This run uses the IHP SG13G2 PDK with a modified .lib file. The gates' delay, capacitance and power values were changed, so the results differ from those of the original IHP SG13G2. The other PDK files (.lef, .gds, wire RC) are unchanged.

## src/rtl/pp_row_accumulator.sv

```systemverilog
// Sequential partial-product row accumulator: one adder and a row counter sum
// the radix-4 partial-product rows of a mantissa product, then hold the result.
module pp_row_accumulator #(
  parameter int unsigned N    = 24,
  parameter int unsigned ROWS = 12,
  parameter int unsigned CW   = 4
) (
  input  logic            i_clk,
  input  logic            i_rst,
  input  logic            i_in_valid,
  output logic            o_in_ready,
  input  logic [2*N-1:0]  i_in_row,
  input  logic            i_in_last,
  output logic            o_out_valid,
  input  logic            i_out_ready,
  output logic [2*N-1:0]  o_out_product,
  output logic [CW-1:0]   o_out_rows,
  output logic            o_out_short
);

  typedef enum logic [1:0] {
    S_IDLE  = 2'd0,
    S_ACCUM = 2'd1,
    S_DONE  = 2'd2
  } state_t;

  state_t          r_state;
  state_t          w_state_nxt;
  logic [2*N-1:0]  r_acc;
  logic [2*N-1:0]  w_acc_nxt;
  logic [CW-1:0]   r_cnt;
  logic [CW-1:0]   w_cnt_nxt;
  logic [2*N-1:0]  w_sum;
  logic [CW-1:0]   w_cnt_inc;
  logic            w_accept;
  logic            w_done;

  assign w_done    = (r_state == S_DONE);
  assign w_accept  = i_in_valid & o_in_ready;
  // Carry-out is intentionally dropped: the product is defined modulo 2^(2N).
  assign w_sum     = r_acc + i_in_row;
  assign w_cnt_inc = r_cnt + CW'(1);

  assign o_in_ready    = ~w_done;
  assign o_out_valid   = w_done;
  assign o_out_product = w_done ? r_acc : '0;
  assign o_out_rows    = w_done ? r_cnt : '0;
  assign o_out_short   = w_done && (r_cnt < CW'(ROWS));

  always_ff @(posedge i_clk or posedge i_rst) begin
    if (i_rst) begin
      r_state <= S_IDLE;
      r_acc   <= '0;
      r_cnt   <= '0;
    end else begin
      r_state <= w_state_nxt;
      r_acc   <= w_acc_nxt;
      r_cnt   <= w_cnt_nxt;
    end
  end

  always_comb begin
    w_state_nxt = r_state;
    w_acc_nxt   = r_acc;
    w_cnt_nxt   = r_cnt;
    case (r_state)
      S_IDLE: begin
        if (w_accept) begin
          w_acc_nxt   = i_in_row;
          w_cnt_nxt   = CW'(1);
          w_state_nxt = (i_in_last || (ROWS == 1)) ? S_DONE : S_ACCUM;
        end
      end
      S_ACCUM: begin
        if (w_accept) begin
          w_acc_nxt = w_sum;
          w_cnt_nxt = w_cnt_inc;
          if (i_in_last || (w_cnt_inc == CW'(ROWS))) begin
            w_state_nxt = S_DONE;
          end
        end
      end
      S_DONE: begin
        // Result is held untouched until the normalisation stage takes it.
        if (i_out_ready) begin
          w_acc_nxt   = '0;
          w_cnt_nxt   = '0;
          w_state_nxt = S_IDLE;
        end
      end
      default: begin
        w_acc_nxt   = '0;
        w_cnt_nxt   = '0;
        w_state_nxt = S_IDLE;
      end
    endcase
  end

endmodule

```

## config.mk

```make
export PLATFORM = ihp-sg13g2
export DESIGN_NAME = pp_row_accumulator
export DESIGN_NICKNAME = d
export VERILOG_FILES = /design/src/rtl/pp_row_accumulator.sv
export SDC_FILE = /design/constraint.sdc
export NUM_CORES = 1
export LEC_CHECK = 0
export ABC_AREA = 1
export BUFFER_PORTS_ARGS = -buffer_cell sg13g2_buf_2
export CAP_MARGIN = 30
export CORE_UTILIZATION = 53
export CTS_BUF_LIST = sg13g2_buf_8
export DETAILED_ROUTE_END_ITERATION = 7
export GPL_TIMING_DRIVEN = 0
export LIB_FILES = /design/modified/sg13g2_stdcell_typ_1p20V_25C.lib
export PLACE_DENSITY = 0.8
export SLEW_MARGIN = 0
export SYNTH_ARGS = -nofsm -noshare
export SYNTH_HDL_FRONTEND = slang
export SYNTH_SLANG_ARGS = --single-unit
```

## constraint.sdc

```tcl
create_clock -name i_clk -period 1.8 [get_ports i_clk]
set_input_delay 0.36 -clock i_clk [delete_from_list [all_inputs] [get_ports i_clk]]
set_output_delay 0.36 -clock i_clk [all_outputs]
set_load 0.02 [all_outputs]
```

## ihp-sg13g2_excerpts/config.mk

```make
# Excerpt of ihp-sg13g2/config.mk
# A value set with ?= is a default, which the design's own settings replace.
export DONT_USE_CELLS += \
sg13g2_lgcp_1 \
sg13g2_sighold \
sg13g2_slgcp_1 \
sg13g2_dfrbp_2
export IO_PLACER_V ?= Metal2
export IO_PLACER_H ?= Metal3
export MIN_ROUTING_LAYER    ?= Metal2
export MAX_ROUTING_LAYER    ?= Metal5
```

## ihp-sg13g2_excerpts/tech.lef

```lef
# Excerpt of ihp-sg13g2/lef/sg13g2_tech.lef
LAYER Metal1
  TYPE ROUTING ;
  DIRECTION HORIZONTAL ;
  PITCH 0.42 ;
  WIDTH 0.16 ;
END Metal1
LAYER Metal2
  TYPE ROUTING ;
  DIRECTION VERTICAL ;
  PITCH 0.48 ;
  WIDTH 0.20 ;
END Metal2
LAYER Metal3
  TYPE ROUTING ;
  DIRECTION HORIZONTAL ;
  PITCH 0.42 ;
  WIDTH 0.20 ;
END Metal3
LAYER Metal4
  TYPE ROUTING ;
  DIRECTION VERTICAL ;
  PITCH 0.48 ;
  WIDTH 0.20 ;
END Metal4
LAYER Metal5
  TYPE ROUTING ;
  DIRECTION HORIZONTAL ;
  PITCH 0.42 ;
  WIDTH 0.20 ;
END Metal5
# Excerpt of ihp-sg13g2/lef/sg13g2_stdcell.lef
SITE CoreSite
  CLASS CORE ;
  SIZE 0.48 BY 3.78 ;
END CoreSite
```

## ihp-sg13g2_excerpts/setRC.tcl

```tcl
# Excerpt of ihp-sg13g2/setRC.tcl
# kohm/um and pF/um, for estimates until the routed wires are extracted.
set_layer_rc -layer Metal2 -resistance 2.53519E-03 -capacitance 1.69121E-04
set_layer_rc -layer Metal3 -resistance 1.54329E-03 -capacitance 1.82832E-04
set_layer_rc -layer Metal4 -resistance 6.31424E-04 -capacitance 1.66454E-04
set_layer_rc -layer Metal5 -resistance 6.84051E-04 -capacitance 8.57431E-05
set_wire_rc -signal -resistance 2.07259E-03 -capacitance 1.73072E-04
set_wire_rc -clock -resistance 2.48603E-03 -capacitance 1.44812E-04
```

## ihp-sg13g2_excerpts/modified/cells.lib

```liberty
/* modified .lib (not the original values) */
/* Excerpt of the modified library that the flow read. It holds, for a selection of cell families,
   the type with the most total area after synthesis of the first run. Some cells of the worst setup
   path after synthesis of the first run are included. Delay tables are given for some arcs of that
   path, cut to the rows and columns near its slews and loads. Further tables are examples, with
   their first few index points only. Everything else is left out. */
/* /design/modified/sg13g2_stdcell_typ_1p20V_25C.lib (modified) */
library (sg13g2_stdcell_typ_1p20V_25C) {
  delay_model : table_lookup;
  capacitive_load_unit (1,pf);
  leakage_power_unit : "1pW";
  time_unit : "1ns";
  voltage_unit : "1V";
  input_threshold_pct_fall : 50;
  input_threshold_pct_rise : 50;
  nom_voltage : 1.2;
  output_threshold_pct_fall : 50;
  output_threshold_pct_rise : 50;
  slew_lower_threshold_pct_fall : 20;
  slew_lower_threshold_pct_rise : 20;
  slew_upper_threshold_pct_fall : 80;
  slew_upper_threshold_pct_rise : 80;
  power_lut_template (POWER_7x7ds1) {
    variable_1 : input_transition_time;
    variable_2 : total_output_net_capacitance;
  }
  lu_table_template (TIMING_DELAY_7x7ds1) {
    variable_1 : input_net_transition;
    variable_2 : total_output_net_capacitance;
  }
  power_lut_template (passive_POWER_7x1ds1) {
    variable_1 : input_transition_time;
  }
  cell (sg13g2_a21oi_1) {
    area : 9.072;
    cell_leakage_power : 129.359;
    pin (Y) {
      direction : "output";
      function : "!((A1*A2)+B1)";
      max_capacitance : 0.3;
      internal_power () {
        related_pin : "B1";
        rise_power (POWER_7x7ds1) {
          index_1 ("0.0186, 0.0966, 0.174");
          index_2 ("0.001, 0.0234");
          values ( \
            "0.00282212, 0.00338519", \
            "0.00274732, 0.00307201", \
            "0.00294111, 0.00297568" \
          );
        }
      }
    }
    pin (A1) {
      direction : "input";
      capacitance : 0.00358656;
    }
    pin (A2) {
      direction : "input";
      capacitance : 0.00362889;
    }
    pin (B1) {
      direction : "input";
      capacitance : 0.00342517;
    }
  }
  cell (sg13g2_a21oi_2) {
    area : 14.5152;
    pin (Y) {
      direction : "output";
      function : "!((A1*A2)+B1)";
      max_capacitance : 0.6;
      timing () {
        related_pin : "A1";
        timing_sense : negative_unate;
        timing_type : combinational;
        cell_fall (TIMING_DELAY_7x7ds1) {
          index_1 ("0.0186, 0.0966, 0.174");
          index_2 ("0.001, 0.0468");
          values ( \
            "0.0212958, 0.0788411", \
            "0.0375971, 0.103639", \
            "0.0475925, 0.125369" \
          );
        }
      }
    }
    pin (A1) {
      direction : "input";
      capacitance : 0.00691752;
    }
    pin (A2) {
      direction : "input";
      capacitance : 0.00723553;
    }
    pin (B1) {
      direction : "input";
      capacitance : 0.00671173;
    }
  }
  cell (sg13g2_and2_1) {
    area : 9.072;
    cell_leakage_power : 101.831;
    pin (X) {
      direction : "output";
      function : "(A*B)";
      max_capacitance : 0.3;
    }
    pin (A) {
      direction : "input";
      capacitance : 0.00251713;
    }
    pin (B) {
      direction : "input";
      capacitance : 0.00251076;
    }
  }
  cell (sg13g2_and3_1) {
    area : 12.7008;
    pin (X) {
      direction : "output";
      function : "(A*B*C)";
      max_capacitance : 0.3;
      timing () {
        related_pin : "A";
        timing_sense : positive_unate;
        timing_type : combinational;
        cell_rise (TIMING_DELAY_7x7ds1) {
          index_1 ("0.0186, 0.0966");
          index_2 ("0.001, 0.0234, 0.039");
          values ( \
            "0.0485462, 0.0893743, 0.113114", \
            "0.065718, 0.106822, 0.130717" \
          );
        }
      }
    }
    pin (A) {
      direction : "input";
      capacitance : 0.00251036;
    }
    pin (B) {
      direction : "input";
      capacitance : 0.00248927;
    }
    pin (C) {
      direction : "input";
      capacitance : 0.00249726;
    }
  }
  cell (sg13g2_buf_1) {
    area : 7.2576;
    cell_leakage_power : 97.079;
    pin (X) {
      direction : "output";
      function : "A";
      max_capacitance : 0.3;
      timing () {
        related_pin : "A";
        timing_sense : positive_unate;
        timing_type : combinational;
        cell_rise (TIMING_DELAY_7x7ds1) {
          index_1 ("0.0186, 0.0966");
          index_2 ("0.001, 0.0234");
          values ( \
            "0.0457248, 0.10609", \
            "0.0763364, 0.13729" \
          );
        }
      }
    }
    pin (A) {
      direction : "input";
      capacitance : 0.00278397;
    }
  }
  cell (sg13g2_dfrbpq_1) {
    area : 48.9888;
    cell_leakage_power : 336.941;
    pin (Q) {
      direction : "output";
      function : "IQ";
      max_capacitance : 0.3;
      timing () {
        related_pin : "CLK";
        timing_sense : non_unate;
        timing_type : rising_edge;
        cell_rise (TIMING_DELAY_7x7ds1) {
          index_1 ("0.0186, 0.0966");
          index_2 ("0.001, 0.0234, 0.039");
          values ( \
            "0.0984766, 0.13958, 0.166869", \
            "0.122146, 0.163612, 0.190974" \
          );
        }
      }
    }
    pin (CLK) {
      direction : "input";
      capacitance : 0.00337901;
      internal_power () {
        rise_power (passive_POWER_7x1ds1) {
          index_1 ("0.0186, 0.0966");
          values ( \
            "0.0142504, 0.013752" \
          );
        }
      }
    }
    pin (D) {
      direction : "input";
      capacitance : 0.00173194;
    }
    pin (RESET_B) {
      direction : "input";
      capacitance : 0.00620573;
    }
    ff (IQ,IQN) {
      clear : "RESET_B'";
      clocked_on : "CLK";
      next_state : "D";
    }
  }
  cell (sg13g2_inv_1) {
    area : 5.4432;
    cell_leakage_power : 47.8824;
    pin (Y) {
      direction : "output";
      function : "!(A)";
      max_capacitance : 0.3;
      timing () {
        related_pin : "A";
        timing_sense : negative_unate;
        timing_type : combinational;
        cell_rise (TIMING_DELAY_7x7ds1) {
          index_1 ("0.0186, 0.0966, 0.174");
          index_2 ("0.001, 0.0234");
          values ( \
            "0.0106936, 0.0441464", \
            "0.0207134, 0.0662371", \
            "0.0257188, 0.0837356" \
          );
        }
      }
    }
    pin (A) {
      direction : "input";
      capacitance : 0.00361299;
    }
  }
  cell (sg13g2_nand2_1) {
    area : 7.2576;
    cell_leakage_power : 99.1196;
    pin (Y) {
      direction : "output";
      function : "!(A*B)";
      max_capacitance : 0.3;
    }
    pin (A) {
      direction : "input";
      capacitance : 0.00320338;
    }
    pin (B) {
      direction : "input";
      capacitance : 0.00330571;
    }
  }
  cell (sg13g2_nand3_1) {
    area : 9.072;
    pin (Y) {
      direction : "output";
      function : "!(A*B*C)";
      max_capacitance : 0.3;
      timing () {
        related_pin : "A";
        timing_sense : negative_unate;
        timing_type : combinational;
        cell_fall (TIMING_DELAY_7x7ds1) {
          index_1 ("0.0186, 0.0966");
          index_2 ("0.001, 0.0234, 0.039");
          values ( \
            "0.0333865, 0.136985, 0.207713", \
            "0.0527597, 0.164982, 0.236112" \
          );
        }
      }
    }
    pin (A) {
      direction : "input";
      capacitance : 0.00319654;
    }
    pin (B) {
      direction : "input";
      capacitance : 0.00334053;
    }
    pin (C) {
      direction : "input";
      capacitance : 0.00330688;
    }
  }
  cell (sg13g2_nor2_1) {
    area : 7.2576;
    cell_leakage_power : 77.1189;
    pin (Y) {
      direction : "output";
      function : "!(A+B)";
      max_capacitance : 0.3;
      timing () {
        related_pin : "A";
        timing_sense : negative_unate;
        timing_type : combinational;
        cell_rise (TIMING_DELAY_7x7ds1) {
          index_1 ("0.0186, 0.0966, 0.174");
          index_2 ("0.001, 0.0234, 0.039");
          values ( \
            "0.0385921, 0.159084, 0.24168", \
            "0.0603618, 0.187717, 0.270591", \
            "0.0721906, 0.2127, 0.296632" \
          );
        }
      }
      internal_power () {
        related_pin : "B";
        rise_power (POWER_7x7ds1) {
          index_1 ("0.0186, 0.0966, 0.174");
          index_2 ("0.001, 0.0234");
          values ( \
            "0.00206115, 0.00244667", \
            "0.00198418, 0.00221294", \
            "0.00212636, 0.00219253" \
          );
        }
      }
    }
    pin (A) {
      direction : "input";
      capacitance : 0.00270621;
    }
    pin (B) {
      direction : "input";
      capacitance : 0.00259796;
    }
  }
  cell (sg13g2_o21ai_1) {
    area : 9.072;
    cell_leakage_power : 69.652;
    pin (Y) {
      direction : "output";
      function : "!((A1+A2)*B1)";
      max_capacitance : 0.3;
      timing () {
        related_pin : "A1";
        timing_sense : negative_unate;
        timing_type : combinational;
        cell_rise (TIMING_DELAY_7x7ds1) {
          index_1 ("0.0186, 0.0966");
          index_2 ("0.001, 0.0234, 0.039");
          values ( \
            "0.035426, 0.118522, 0.175422", \
            "0.0505346, 0.135697, 0.192746" \
          );
        }
      }
    }
    pin (A1) {
      direction : "input";
      capacitance : 0.00374242;
    }
    pin (A2) {
      direction : "input";
      capacitance : 0.00370807;
    }
    pin (B1) {
      direction : "input";
      capacitance : 0.00356269;
    }
  }
  cell (sg13g2_or2_1) {
    area : 9.072;
    cell_leakage_power : 102.257;
    pin (X) {
      direction : "output";
      function : "(A+B)";
      max_capacitance : 0.3;
      timing () {
        related_pin : "B";
        timing_sense : positive_unate;
        timing_type : combinational;
        cell_fall (TIMING_DELAY_7x7ds1) {
          index_1 ("0.0186, 0.0966");
          index_2 ("0.001, 0.0234, 0.039");
          values ( \
            "0.0438683, 0.0769055, 0.095192", \
            "0.0601683, 0.0936467, 0.112099" \
          );
        }
      }
    }
    pin (A) {
      direction : "input";
      capacitance : 0.00298719;
    }
    pin (B) {
      direction : "input";
      capacitance : 0.00277952;
    }
  }
  cell (sg13g2_xnor2_1) {
    area : 14.5152;
    cell_leakage_power : 161.657;
    pin (Y) {
      direction : "output";
      function : "!(A^B)";
      max_capacitance : 0.3;
      timing () {
        related_pin : "A";
        timing_sense : non_unate;
        timing_type : combinational;
        cell_rise (TIMING_DELAY_7x7ds1) {
          index_1 ("0.0186, 0.0966, 0.174");
          index_2 ("0.001, 0.0234");
          values ( \
            "0.0473246, 0.162181", \
            "0.0712859, 0.190167", \
            "0.0861711, 0.214339" \
          );
        }
      }
    }
    pin (A) {
      direction : "input";
      capacitance : 0.00742076;
    }
    pin (B) {
      direction : "input";
      capacitance : 0.00671657;
    }
  }
}
```

(results with the modified .lib)
Word level (Yosys, flattened, before mapping)
Cells that the tools add are included.

Word-level logic and storage cells: 36. Flip-flop bits (word level): 54. Output and inout port bits: 55.

Reduce and logical (&&, ||, !) cells: 5. Equality and inequality tests: 7. Add/subtract/negate cells: 2. $lt $le $gt $ge: 1. Bitwise gates (word level): 2. Mux-type cells: 16.

Operator list (number): two-way mux 48 bit (4); case mux 48 bit (3 select lines) (1); adder 48 bit (1); two-way mux 4 bit (4); case mux 4 bit (3 select lines) (1); two-way mux 2 bit (5); != test 2 bit (second input constant) (4); case mux 2 bit (3 select lines) (1); adder 4 x 1 -> 4 bit (second input constant) (1); == test 4 bit (second input constant) (1); less-than comparator 4 bit (second input constant) (1); AND reduction 4 bit (1); AND reduction 3 bit (1); == test 2 x 1 -> 1 bit (second input constant) (1); == test 2 bit (second input constant) (1); zero test 2 bit (1); AND 1 bit (1); logical AND 1 bit (1); logical OR 1 bit (1); inverter 1 bit (1).

Logic depth before layout (Yosys ltp)
Gate-level depths: netlist of the first run.

Depth in word-level cells: 6. Depth in mapped cells: 25. Depth with buffers taken out: 25.

Least setup slack after synthesis of the first run
Ideal clock, no wire load.

Kind: input port to flip-flop. Start: input port i_in_row[0]. End: register r_acc[47]. Path buffers: 0. Data required time: 1.726 ns. Cell stages on the path: 24. Arrival time: 1.783 ns. Slack: -0.056 ns. Cells stage by stage: nand2_2 > o21ai_1 > a21oi_2 > o21ai_1 > and3_1 > o21ai_1 > o21ai_1 > and3_1 > o21ai_1 > o21ai_1 > nand3_1 > a21oi_2 > a21oi_2 > o21ai_1 > a21oi_2 > o21ai_1 > a21oi_2 > o21ai_1 > a21oi_2 > o21ai_1 > a21oi_2 > or2_1 > nand2_2 > a21oi_2.

Longest elaborated chain between the ends: 3.

Ends and longest elaborated chain: start: declaration (line 12) `input logic [2*N-1:0] i_in_row,`; adder 48 bit (line 41) `assign w_sum = r_acc + i_in_row;`; two-way mux 48 bit (line 75) `if (w_accept) begin`; case mux 48 bit (3 select lines) (line 66) `case (r_state)`; end signal: assignment (line 57) `r_acc <= w_acc_nxt;`; end: declaration (line 29) `logic [2*N-1:0] r_acc;`.

Every way passes these cells. The select of a mux whose other input is x is not followed. A chain may end at the register's enable or synchronous reset.

Worst setup path after layout of the first run
Start: input port i_in_row[0]. End: register r_acc[43].

Same word-level chain as after synthesis.

Use of the excerpt's cells after synthesis of the first run
Cells by type: dfrbpq_1 (number 54, area of all instances 2645.4 um^2); nor2_1 (number 186, area of all instances 1349.9 um^2); a21oi_1 (number 147, area of all instances 1333.6 um^2); inv_1 (number 184, area of all instances 1001.5 um^2); o21ai_1 (number 77, area of all instances 698.5 um^2); nand2_1 (number 42, area of all instances 304.8 um^2); a21oi_2 (number 13, area of all instances 188.7 um^2); buf_1 (number 26, area of all instances 188.7 um^2); and2_1 (number 20, area of all instances 181.4 um^2); and3_1 (number 5, area of all instances 63.5 um^2); nand3_1 (number 7, area of all instances 63.5 um^2); or2_1 (number 5, area of all instances 45.4 um^2); xnor2_1 (number 1, area of all instances 14.5 um^2); other types (17) (number 103, area of all instances 1130.4 um^2); total (number 870, area of all instances 9209.9 um^2).

Slew, load and delay along the worst setup path after synthesis of the first run
Ideal clock, no wire load.

Kind: input port to flip-flop. Arrival at the input port: 0.3600 ns.

Arcs: nand2_2 (arc A -> Y, transitions rise -> fall, input slew 0.0000 ns, load capacitance 0.0071 pF, cell delay 0.0270 ns); o21ai_1 (arc A1 -> Y, transitions fall -> rise, input slew 0.0267 ns, load capacitance 0.0142 pF, cell delay 0.0863 ns); a21oi_2 (arc A1 -> Y, transitions rise -> fall, input slew 0.0925 ns, load capacitance 0.0108 pF, cell delay 0.0507 ns); o21ai_1 (arc A2 -> Y, transitions fall -> rise, input slew 0.0366 ns, load capacitance 0.0061 pF, cell delay 0.0536 ns); and3_1 (arc A -> X, transitions rise -> rise, input slew 0.0519 ns, load capacitance 0.0069 pF, cell delay 0.0667 ns); o21ai_1 (arc A2 -> Y, transitions rise -> fall, input slew 0.0257 ns, load capacitance 0.0106 pF, cell delay 0.0437 ns); o21ai_1 (arc A2 -> Y, transitions fall -> rise, input slew 0.0429 ns, load capacitance 0.0061 pF, cell delay 0.0550 ns); and3_1 (arc A -> X, transitions rise -> rise, input slew 0.0523 ns, load capacitance 0.0069 pF, cell delay 0.0668 ns); o21ai_1 (arc A2 -> Y, transitions rise -> fall, input slew 0.0257 ns, load capacitance 0.0106 pF, cell delay 0.0437 ns); o21ai_1 (arc A2 -> Y, transitions fall -> rise, input slew 0.0430 ns, load capacitance 0.0065 pF, cell delay 0.0565 ns); nand3_1 (arc A -> Y, transitions rise -> fall, input slew 0.0543 ns, load capacitance 0.0102 pF, cell delay 0.0862 ns); a21oi_2 (arc A1 -> Y, transitions fall -> rise, input slew 0.0841 ns, load capacitance 0.0142 pF, cell delay 0.0617 ns); a21oi_2 (arc A1 -> Y, transitions rise -> fall, input slew 0.0504 ns, load capacitance 0.0142 pF, cell delay 0.0455 ns); o21ai_1 (arc A2 -> Y, transitions fall -> rise, input slew 0.0381 ns, load capacitance 0.0179 pF, cell delay 0.0986 ns); a21oi_2 (arc A1 -> Y, transitions rise -> fall, input slew 0.1111 ns, load capacitance 0.0143 pF, cell delay 0.0593 ns); o21ai_1 (arc A2 -> Y, transitions fall -> rise, input slew 0.0438 ns, load capacitance 0.0168 pF, cell delay 0.0959 ns); a21oi_2 (arc A1 -> Y, transitions rise -> fall, input slew 0.1060 ns, load capacitance 0.0106 pF, cell delay 0.0530 ns); o21ai_1 (arc A2 -> Y, transitions fall -> rise, input slew 0.0377 ns, load capacitance 0.0143 pF, cell delay 0.0851 ns); a21oi_2 (arc A1 -> Y, transitions rise -> fall, input slew 0.0933 ns, load capacitance 0.0106 pF, cell delay 0.0507 ns); o21ai_1 (arc A2 -> Y, transitions fall -> rise, input slew 0.0365 ns, load capacitance 0.0143 pF, cell delay 0.0848 ns); a21oi_2 (arc A1 -> Y, transitions rise -> fall, input slew 0.0933 ns, load capacitance 0.0097 pF, cell delay 0.0494 ns); or2_1 (arc B -> X, transitions fall -> fall, input slew 0.0351 ns, load capacitance 0.0061 pF, cell delay 0.0548 ns); nand2_2 (arc B -> Y, transitions fall -> rise, input slew 0.0190 ns, load capacitance 0.0068 pF, cell delay 0.0252 ns); a21oi_2 (arc A1 -> Y, transitions rise -> fall, input slew 0.0207 ns, load capacitance 0.0017 pF, cell delay 0.0227 ns).

Arrival time: 1.7828 ns. Data required time: 1.7264 ns. Slack: -0.0564 ns.

(results with the modified .lib)
==> run summary, run 1 <==
The first global-routing pass estimated 37400 um of wire. The tools report the internal power as 5.72 mW. The shortest clock period the worst path allows after layout works out to 1.97 ns.

The run finished, with violations left. The number of buffers created by CTS is 9, and the remaining global-route overflow is 0. The die is 167 um wide.

108 I/O pins were placed. The actual slew at the worst max-slew pin is 0.275 ns, and the final wirelength is 23400 um. Adding up every negative setup slack in the final design gives -1.92 ns. Along the worst path, the maximum fanout reaches 3.

The routed wirelength normalized by instance count was 21.3 um. The tap cell count was 0; the hold violation count in the final report was 0. The logs give 30 for the number of distinct standard cells referenced by the synthesized netlist and 9.85 mW for the post-layout total power. For this run, the leading register cell type out of synthesis is sg13g2_dfrbpq_1.

The worst setup path is launched from an input pin. The tools report the clock latency at the later pin of the worst-skew pair as 0.17 ns. Timing would allow up to 0.508 GHz. The element type at the critical path end was a flip-flop.

Required time reported for the critical path endpoint: 1.90 ns. In this run the power spent charging and discharging nets is 4.13 mW. The number of vias per cell is 5.81. The tools report the launching element of the worst setup path as i_in_row[0]. For the number of rows created at floorplan, the log shows 34. The run gives 0 as the max-capacitance violation count.

For the HPWL after detailed placement, the log shows 17800 um. The pre-antenna-repair detailed-routing pass consisted of 5 iterations. The count of cells along the worst register-to-register path is 25.

Setup repair after global routing could not meet its margin everywhere. Counting every instance in the synthesized netlist gives 870. In the synthesized netlist, the cells that appear most often are sg13g2_nor2_1 (186), sg13g2_inv_1 (184), sg13g2_a21oi_1 (147), sg13g2_o21ai_1 (77), sg13g2_dfrbpq_1 (54). The die area came out at 27800 um^2.

For the quantity of hold-fixing buffers added after cts, the log shows 0. The CTS root buffer is sg13g2_buf_8. Cells with a size suffix above 1 make up 18.1% of the layout. Yosys attributes the largest share of cell area to sg13g2_dfrbpq_1 (29%), sg13g2_nor2_1 (15%), sg13g2_a21oi_1 (14%), sg13g2_inv_1 (11%), sg13g2_o21ai_1 (7.6%). The pin count of the biggest net entering global routing was 9. The worst stage delay on the critical path is 0.11 ns. Each instance of the synthesized netlist takes up on average 10.6 um^2. The leakage power figure is 302 nW, and the design area is 11500 um^2. The tools report the logic gate share of total power as 57.7%. The worst register-to-register path begins at r_acc[1]. The setup check on the worst reg-to-reg path leaves a slack of -0.06 ns. Count of pins over their slew limit: 0. For this block, the initial DRC count from the detailed router was 404. The via count of the routed design is 6390, and the instance area after placement is 10500 um^2. The remaining max-slew budget at the tightest pin was 89.0%.

For the worst-case setup margin in the final layout, the log shows -0.170 ns. The worst hold-check path type is flip-flop to flip-flop. Global routing used 11.4% of the available tracks. The remaining antenna violation count after routing was 0; the number of buffers added on ports was 107. After synthesis the netlist holds a flip-flop and latch count of 54. The number of warnings issued by yosys is 1. The termination of the worst setup path is r_acc[43].

From synthesis to final layout, the design area changed by 24.3%. VDD sags by at most 9.77 mV. For this run, the register share of the synthesized area comes to 28.7%. After detailed routing, the number of remaining DRC violations is 0. The tools report the final clock skew as 0.00355 ns.

The clock net in this run drives a total of 54 sinks. The initial utilization of the core area, before any placement, comes to 54.5%. The cell type of the slowest stage on the worst timing path was sg13g2_o21ai_1.

The kind of critical path is input pin to flip-flop. CTS built an H-tree with a depth of 3. The cell accounting for the most synthesized area was sg13g2_dfrbpq_1.

Routability-driven placement finished with a final weighted congestion of 0.526. The number of antenna violations at the first check in global routing came out at 0. The tools report the worst reg2reg path endpoint as r_acc[43]. After synthesis, the largest area contributor takes up 28.7% of total cell area. Per report_power, the sequential group accounts for 34.7% of the total. The tools report the clock tree buffer depth as 2. The cell that appears most often on the critical path is sg13g2_o21ai_1.

Hold is met by 0.189 ns. Counting every net in the synthesized netlist gives 923. The period utilization is 109%. At the placement stage, the worst setup path has a slack of -0.405 ns. Net switching is 41.9% of the power. Per report_power, the clock group accounts for 7.6% of the total. Among all cell types in the netlist, the one instantiated most often is sg13g2_nor2_1.

The number of endpoints failing setup at the final stage is 19, and the post-synthesis cell area is 9210 um^2. Clock-pin slew was measured on the worst setup and hold paths at 0.03 ns. Power spread over the standard cell area amounts to 860 nW/um^2.

The checks that failed: negative setup slack. The via count of the first global-routing pass was 6162; the area of the core was 16900 um^2. Number of max-fanout violations in the final report: 0. The number of antenna diodes in the final layout is 0. The vertical extent of the die is 167 um.

TritonCTS built the clock tree. In the final design database the tool counted 1152 nets. For the worst setup path, the data arrival time is 2.07 ns.
-- per-layer routing --
layer | track usage [%] | routed length (um) | vias to the layer above
Metal1 | - | - | 3293
Metal2 | 28.6 | 11600 | 2834
Metal3 | 17.9 | 10300 | 263
Metal4 | 0.213 | 1530 | 0
Metal5 | 0 | 0 | -
-- kinds of logic (layout without fill, tap and decap cells) --
kind of cell	after synthesis	in the layout	synth area share (%)
AOI/OAI and AO/OA	292	292	30.8
buffers and inverters	217	446	13.6
DFF	54	54	28.7
xor gates and xnor gates	1	1	0.158
and+or+nand+nor	306	306	26.7
-- layout by cell type, fill, tap and decap left out, types with 5 or more instances in the layout --
master / n
sg13g2_buf_8: 10
sg13g2_or2_1: 5
sg13g2_a21oi_1: 129
sg13g2_nand3_1: 7
sg13g2_a21oi_2: 31
sg13g2_buf_2: 120
sg13g2_a22oi_1: 47
sg13g2_nand2b_1: 8
sg13g2_nand2_2: 8
sg13g2_nand2b_2: 5
sg13g2_and2_1: 20
sg13g2_nor2_2: 11
sg13g2_o21ai_1: 77
sg13g2_a21o_1: 5
sg13g2_nor2_1: 185
sg13g2_dfrbpq_1: 54
sg13g2_nand2_1: 39
sg13g2_buf_1: 121
sg13g2_inv_1: 184
-- worst max-delay path: cells and delay by family --
family | cells | cell delay [ns]
AOI/OAI and AO/OA | 18 | 1.11
buffers and inverters | 4 | 0.30
and+or+nand+nor | 4 | 0.29
-- through the flow --
step | instances | utilization, %
2_1_floorplan | 870 | -
3_3_place_gp | 977 | 60.3
3_5_place_dp | 1012 | 61.8
4_1_cts | 1104 | 67.3
5_1_grt | 1099 | 67.8
6_report | 1099 | 67.8
-- sequential cells by signal (all words and copies together) (netlist names) --
name and count:
r_state 2, r_acc 48, r_cnt 4
-- final cells by class --
class	count	area, um^2
multi-input combinational	599	5430
timing repair buffer	218	1900
buffer	27	198
inverter	190	1060
clock inverter	2	10.9
sequential	54	2650
fill	962	5450
clock buffer	9	212
-- power groups by stage --
stage | clock network (mW) | registers [mW] | logic, mW
CTS | 0.757 | 3.41 | 5.47
global route | 0.805 | 3.46 | 6.29
floorplan | 0 | 3.38 | 3.62
finish | 0.747 | 3.42 | 5.69
global placement | 0 | 3.42 | 4.71
detailed placement | 0 | 3.43 | 4.95
-- timing repair --
action,CTS,global route
hold endpoints to repair,0,0
pin swaps,39,48
setup buffers,81,21
setup endpoints to repair,14,24
gates cloned,0,0
resized for setup,13,30
-- worst min-delay path by stage --
stage               startpoint         to  slack (ns)  depth (start not counted)
global route         r_acc[13]  r_acc[13]        0.20                          2
floorplan             r_cnt[1]   r_cnt[1]        0.17                          2
CTS                   r_cnt[1]   r_cnt[1]        0.19                          2
finish                r_cnt[1]   r_cnt[1]        0.19                          2
detailed placement    r_cnt[1]   r_cnt[1]        0.18                          2
global placement      r_cnt[1]   r_cnt[1]        0.17                          2
Note: power is estimated with default switching activity, not from simulation.
==> run 2, diff against run 1 <==
--- a/config.mk
+++ b/config.mk
@@ -8,13 +8,12 @@
 export ABC_AREA = 1
 export BUFFER_PORTS_ARGS = -buffer_cell sg13g2_buf_2
 export CAP_MARGIN = 30
-export CORE_UTILIZATION = 53
+export CORE_UTILIZATION = 36
 export CTS_BUF_LIST = sg13g2_buf_8
 export DETAILED_ROUTE_END_ITERATION = 7
 export GPL_TIMING_DRIVEN = 0
 export LIB_FILES = /design/modified/sg13g2_stdcell_typ_1p20V_25C.lib
-export PLACE_DENSITY = 0.8
-export SLEW_MARGIN = 0
+export SLEW_MARGIN = 20
 export SYNTH_ARGS = -nofsm -noshare
 export SYNTH_HDL_FRONTEND = slang
 export SYNTH_SLANG_ARGS = --single-unit
==> constraint.sdc (replaced) <==
create_clock -name i_clk -period 2.55 [get_ports i_clk]
set_input_delay 0.51 -clock i_clk [delete_from_list [all_inputs] [get_ports i_clk]]
set_output_delay 0.51 -clock i_clk [all_outputs]
set_load 0.02 [all_outputs]
(results with the modified .lib)
==> run summary, run 2 (same netlist as run 1, synthesis figures left out) <==
For the sum of routed wire segments on Metal2, the log shows 11800 um (was 11600 um). For the filler cell count, the log shows 1644 (was 962). The clock tree buffer depth was 2 (unchanged); the leakage power figure was 662 nW (was 302 nW). The arrival time at the worst endpoint is 2.33 ns (was 2.07 ns). The number of max-fanout violations in the final report was 0 (unchanged); the global-route usage over all layers was 8.29% (was 11.4%). The internal power was 3.77 mW (was 5.72 mW); the combined flip-flop and latch cell area was 2650 um^2 (unchanged).

Worst reg2reg path endpoint: r_acc[47] (was r_acc[43]). The clock-pin slew reported for the worst setup and hold paths after clock tree synthesis works out to 0.03 ns (about the same). The worst hold slack was 0.183 ns (was 0.189 ns); the die area was 38000 um^2 (was 27800 um^2). Critical path's most frequent cell: sg13g2_o21ai_1 (unchanged). The switching fraction of total power was 41.9% (about the same). The area growth from synthesis to final layout is 15.7% (was 24.3%), and the number of vias per cell is 5.67 (was 5.81). The run gives 5310 um^2 (was 5430 um^2) as the multi-input logic area.

The remaining global-route overflow was 0 (unchanged). The number of nets in the layout was 1076 (was 1152); the worst stage delay on the critical path was 0.12 ns (was 0.11 ns). For the count of routing violations after the opening detailed-route iteration, the log shows 240 (was 404). The routed wirelength normalized by instance count works out to 23.0 um (was 21.3 um). The flow ran to the end, and the final reports show no timing, DRC or antenna violations. Cell type of the slowest stage on the worst timing path: sg13g2_o21ai_1 (unchanged). For the number of endpoints failing setup at the final stage, the log shows 0 (was 19). Top library cells by usage in the layout, fill and taps aside: sg13g2_inv_1 (186), sg13g2_nor2_1 (186), sg13g2_a21oi_1 (147) (was sg13g2_nor2_1 (185), sg13g2_inv_1 (184), sg13g2_a21oi_1 (129)). The remaining max-slew budget at the tightest pin was 88.9% (was 89.0%); the number of antenna diodes was 0 (unchanged). The initial standard-cell utilization of the core is 37.3% (was 54.5%).

Hold-critical path depth: 2 (unchanged). TritonCTS built the clock tree. The final routed DRC violation total is 0 (unchanged), and the period utilization is 87.2%. Tap cell count: 0 (unchanged). The share of cells above drive strength 1 came out at 15.4% (was 18.1%). The actual slew at the worst max-slew pin was 0.278 ns (was 0.275 ns); the count of pins over their slew limit was 0 (unchanged).

The run gives 9 (unchanged) as the pin count of the biggest net entering global routing. The worst path needs 2.22 ns of the cycle, external delays included. The count of cells along the worst register-to-register path works out to 24 (was 25). The power per standard cell area was 609 nW/um^2 (was 860 nW/um^2); the power share of the clock group was 8.4% (was 7.6%). For the final wirelength, the log shows 23500 um (was 23400 um). The tools report the number of antenna violations at the first check in global routing as 0 (unchanged). The peak clock frequency supported by timing is 0.450 GHz, and the number of flip-flops in the largest register is 48 (unchanged). For the wire length of the first global-routing pass, the log shows 37200 um (was 37400 um).

The logs give 108 (unchanged) for the top-level port count and 5803 (was 6390) for the via count of the routed design. The logs give 5978 (was 6162) for the via count of the first global-routing pass and 54 (unchanged) for the clock sink count. The tools report the final weighted congestion of routability-driven global placement as 0.515 (was 0.526).

The tools report the remaining antenna violation count after routing as 0 (unchanged). The vertical extent of the die is 195 um (was 167 um), and the aggregate negative setup slack is 0 ns (was -1.92 ns). The logs give 0.00739 ns (was 0.00355 ns) for the final clock skew and 0 (was 13) for the number of gates resized after CTS. The critical hold path startpoint was r_cnt[1] (unchanged). The tools report the logic gate share of total power as 54.6% (was 57.7%). Total net switching power: 2.72 mW (was 4.13 mW). The clock latency at the later pin of the worst-skew pair was 0.18 ns (was 0.17 ns). Worst hold-check path type: flip-flop to flip-flop (unchanged). For the number of buffers created by CTS, the log shows 9 (unchanged).

Required time reported for the critical path endpoint: 2.66 ns (was 1.90 ns). Largest registers: r_acc (48), r_cnt (4), r_state (2) (unchanged). The number of buffers added on ports came out at 107 (unchanged). Setup repair after global routing left no endpoint under its margin. The largest fanout on the critical path is 4 (was 3). The HPWL after detailed placement is 19600 um (was 17800 um). Sequential group share of total power: 37.0% (was 34.7%).

CTS root buffer: sg13g2_buf_8 (unchanged). The post-CTS setup buffer count came out at 0 (was 81). The tools report the iteration count of the initial detailed-routing pass as 4 (was 5). The H-tree level count was 3 (unchanged).

The reg-to-reg setup timing slack was 0.59 ns (was -0.06 ns); the chip width was 195 um (was 167 um). The routed wire length on Metal4 was 620 um (was 1530 um). The run gives 11100 um (was 10300 um) as the Metal3 wire length. The hold violation count in the final report came out at 0 (unchanged). The launch instance of the worst register-to-register path was r_acc[0] (was r_acc[1]). The max-capacitance violation count was 0 (unchanged). The destination of the worst hold path is r_cnt[1] (unchanged). The tools report the startpoint type of the worst setup path as an input pin (unchanged). The tools report the number of rows created at floorplan as 41 (was 34). The tools report the area of the core as 24700 um^2 (was 16900 um^2). Element type at the critical path end: a flip-flop (unchanged). The kind of critical path is input pin to flip-flop (unchanged). The register with the most flip-flops is r_acc (unchanged).

For the quantity of hold-fixing buffers added after cts, the log shows 0 (unchanged). The run gives 9.23 mV (was 9.77 mV) as the worst voltage drop across the vdd grid.
run 2: final cells by class:
cell class	instances	area share (%)
clock inverter	2	0.102
inverter	190	9.91
multi-input combinational	599	49.8
timing repair buffer	142	11.5
clock buffer	9	1.99
buffer	27	1.86
sequential	54	24.8
run 2: worst max-delay path by stage:
stage | startpoint | end
2_1_floorplan | i_in_row[0] | r_acc[47]
3_3_place_gp | i_in_row[0] | r_acc[47]
3_5_place_dp | i_in_row[0] | r_acc[47]
4_1_cts | i_in_row[0] | r_acc[47]
5_1_grt | i_in_row[0] | r_acc[42]
6_report | i_in_row[0] | r_acc[47]
run 2: critical path, delay by kind of cell:
family	cells	cell delay, ns
AOI/OAI and AO/OA	18	1.35
and+or+nand+nor	6	0.38
buffers and inverters	1	0.07
run 2: metal layers:
layer,global-route usage [%],part of all wire [%],vias to the layer above
Metal3,14.1,47,74
Metal5,0,0,-
Metal1,-,-,3142
Metal4,0.0463,2.6,0
Metal2,19.5,50,2587
run 2: metrics by stage:
step	util [%]	instance area, um^2	std cells	setup WS [ns]	power [mW]
finish	43.2	10700	1023	0.327	6.50
floorplan	-	9210	870	0.544	4.93
CTS	43.2	10700	1023	0.359	6.52
global placement	41.2	10200	977	0.180	5.80
global route	43.2	10700	1023	0.142	7.00
detailed placement	42.3	10400	1012	0.170	5.96
run 2: power groups by stage:
stage	Sequential, mW	Clock, mW	Combinational (mW)
after floorplan	2.38	0	2.54
after global placement	2.41	0	3.39
after detailed placement	2.42	0	3.54
after CTS	2.40	0.560	3.56
after global routing	2.44	0.588	3.98
final	2.40	0.546	3.55
==> run 3, diff against run 2 <==
--- a/config.mk
+++ b/config.mk
@@ -8,6 +8,7 @@
 export ABC_AREA = 1
 export BUFFER_PORTS_ARGS = -buffer_cell sg13g2_buf_2
 export CAP_MARGIN = 30
+export CORE_ASPECT_RATIO = 0.6
 export CORE_UTILIZATION = 36
 export CTS_BUF_LIST = sg13g2_buf_8
 export DETAILED_ROUTE_END_ITERATION = 7
(results with the modified .lib)
==> run summary, run 3 (same netlist as run 1, synthesis figures left out) <==
Element type at the critical path end: a flip-flop (unchanged). For the peak clock frequency supported by timing, the log shows 0.440 GHz (was 0.450 GHz). The CTS root buffer was sg13g2_buf_8 (unchanged).

TritonCTS built the clock tree. Top library cells by usage in the layout, fill and taps aside: sg13g2_inv_1 (186), sg13g2_nor2_1 (186), sg13g2_a21oi_1 (147) (unchanged). The number of max-fanout violations in the final report was 0 (unchanged); the number of flip-flops in the largest register was 48 (unchanged).

The register with the most flip-flops is r_acc (unchanged). The wire length of the first global-routing pass was 37200 um (about the same); the via count of the routed design was 5911 (was 5803). The logic gate share of total power was 55.0% (was 54.6%); the area growth from synthesis to final layout was 15.8% (was 15.7%).

The worst hold-check path type was flip-flop to flip-flop (unchanged). The logs give 0.00559 ns (was 0.00739 ns) for the final clock skew and 1077 (was 1076) for the number of nets in the layout. The aggregate negative setup slack came out at 0 ns (unchanged).

For the count of routing violations after the opening detailed-route iteration, the log shows 245 (was 240). The tools report the number of antenna diodes as 0 (unchanged). The power per standard cell area was 613 nW/um^2 (was 609 nW/um^2).

The power share of the clock group is 8.2% (was 8.4%), and the worst voltage drop across the vdd grid is 14.7 mV (was 9.23 mV). The number of antenna violations at the first check in global routing was 0 (unchanged). For the tap cell count, the log shows 0 (unchanged).

The H-tree level count is 3 (unchanged). The cell class contributing the biggest share of worst-path delay is compound AO/OA/AOI/OAI gates (unchanged). The flow ran to the end, and the final reports show no timing, DRC or antenna violations.

Largest registers: r_acc (48), r_cnt (4), r_state (2) (unchanged). The die area came out at 38400 um^2 (was 38000 um^2). Startpoint type of the worst setup path: an input pin (unchanged).

The leakage power figure was 670 nW (was 662 nW); the switching fraction of total power was 42.3% (was 41.9%). The share of cells above drive strength 1 is 15.4% (about the same), and the pin count of the biggest net entering global routing is 11 (was 9). For the number of buffers created by CTS, the log shows 9 (unchanged). For the area of the core, the log shows 24900 um^2 (was 24700 um^2).

The total net switching power came out at 2.77 mW (was 2.72 mW). The number of gates resized after CTS is 0 (unchanged), and the largest fanout on the critical path is 4 (unchanged). The logs give 0.190 ns (was 0.183 ns) for the worst hold slack and 0.18 ns (about the same) for the clock latency at the later pin of the worst-skew pair. The actual slew at the worst max-slew pin is 0.277 ns (was 0.278 ns), and the required time reported for the critical path endpoint is 2.66 ns (about the same). The shortest clock period the worst path allows after layout was 2.27 ns (was 2.22 ns).

The cell type of the slowest stage on the worst timing path is sg13g2_o21ai_1 (unchanged). Kind of critical path: input pin to flip-flop (unchanged). The max-capacitance violation count came out at 0 (unchanged).

The quantity of hold-fixing buffers added after cts is 0 (unchanged), and the post-CTS setup buffer count is 0 (unchanged). The number of buffers added on ports is 107 (unchanged). The run gives 8.29% (about the same) as the global-route usage over all layers. The fraction of the core area covered by cells at the end of the flow is 42.8% (was 43.2%). The remaining max-slew budget at the tightest pin is 88.9% (about the same), and the initial standard-cell utilization of the core is 37.0% (was 37.3%).

The total buffers and inverters traversed by the critical path is 1 (unchanged), and the internal power is 3.77 mW (about the same). The number of rows created at floorplan was 32 (was 41). Number of endpoints failing setup at the final stage: 0 (unchanged).

For the final weighted congestion of routability-driven global placement, the log shows 0.509 (was 0.515). The chip width works out to 242 um (was 195 um). The vertical extent of the die came out at 159 um (was 195 um). The remaining global-route overflow is 0 (unchanged).

The tools report the HPWL after detailed placement as 20300 um (was 19600 um). Top-level port count: 108 (unchanged). The critical path's most frequent cell was sg13g2_o21ai_1 (unchanged).

The arrival time at the worst endpoint is 2.38 ns (was 2.33 ns). The period utilization was 89.1% (was 87.2%); the iteration count of the initial detailed-routing pass was 4 (unchanged). Setup repair after global routing left no endpoint under its margin. The worst stage delay on the critical path is 0.13 ns (was 0.12 ns), and the clock-pin slew reported for the worst setup and hold paths after clock tree synthesis is 0.03 ns (about the same). The clock tree buffer depth is 2 (unchanged). The clock sink count was 54 (unchanged). The sequential group share of total power came out at 36.8% (was 37.0%). For the final routed DRC violation total, the log shows 0 (unchanged). The routed wirelength normalized by instance count is 23.7 um (was 23.0 um), and the final wirelength is 24300 um (was 23500 um). The number of vias per cell was 5.77 (was 5.67). The hold violation count in the final report came out at 0 (unchanged).

The remaining antenna violation count after routing is 0 (unchanged), and the count of pins over their slew limit is 0 (unchanged). For the via count of the first global-routing pass, the log shows 6091 (was 5978).
-- run 3: cell count changes in the layout (fill, tap and decap cells not counted) --
cell / delta
sg13g2_buf_1: +1
-- run 3: metal layers --
layer   wire, um  global-route usage, %
Metal3     12900                   16.3
Metal5         3                      0
Metal2     10900                   16.8
Metal4       497                      0
-- run 3: path summary, 6_finish.rpt --
path,start,end,slack (ns),cells after the start
setup reg to reg,r_acc[0],r_acc[47],0.55,24
hold reg to reg,r_acc[43],r_acc[43],0.19,2
setup / recovery,i_in_row[1],r_acc[47],0.28,25
min in group asynchronous,i_rst,r_state[1],0.75,4
max in group asynchronous,i_rst,r_acc[13],1.19,6
hold / removal,r_acc[43],r_acc[43],0.19,2
-- run 3: worst min-delay path, delay by kind of cell, from the launching register on --
kind / cells / cell delay, ns
AO/OA/AOI/OAI: 1 / 0.03
buffers and inverters: 1 / 0.03
flip-flops: 1 / 0.11
-- run 3: per-stage QoR --
step / power (mW) / cell area, um^2 / std cells / setup slack (ns)
after global placement: 5.82 / 10200 / 977 / 0.149
after CTS: 6.53 / 10700 / 1023 / 0.326
after detailed placement: 5.98 / 10400 / 1012 / 0.130
after floorplan: 4.93 / 9210 / 870 / 0.544
final: 6.54 / 10700 / 1024 / 0.279
after global routing: 7.02 / 10700 / 1024 / 0.133
-- run 3: layout make-up --
class	instances	area (um^2)
Multi-Input combinational cell	599	5310
Inverter	190	1060
Buffer	27	198
Sequential cell	54	2650
Timing Repair Buffer	143	1230
Clock buffer	9	212
Clock inverter	2	10.9
Fill cell	1647	14200
-- run 3: power by group through the flow --
stage / combinational [mW] / clock, mW / sequential, mW
6_report: 3.60 / 0.539 / 2.40
5_1_grt: 4.00 / 0.584 / 2.44
4_1_cts: 3.58 / 0.549 / 2.40
3_5_place_dp: 3.57 / 0 / 2.42
3_3_place_gp: 3.41 / 0 / 2.41
2_1_floorplan: 2.54 / 0 / 2.38
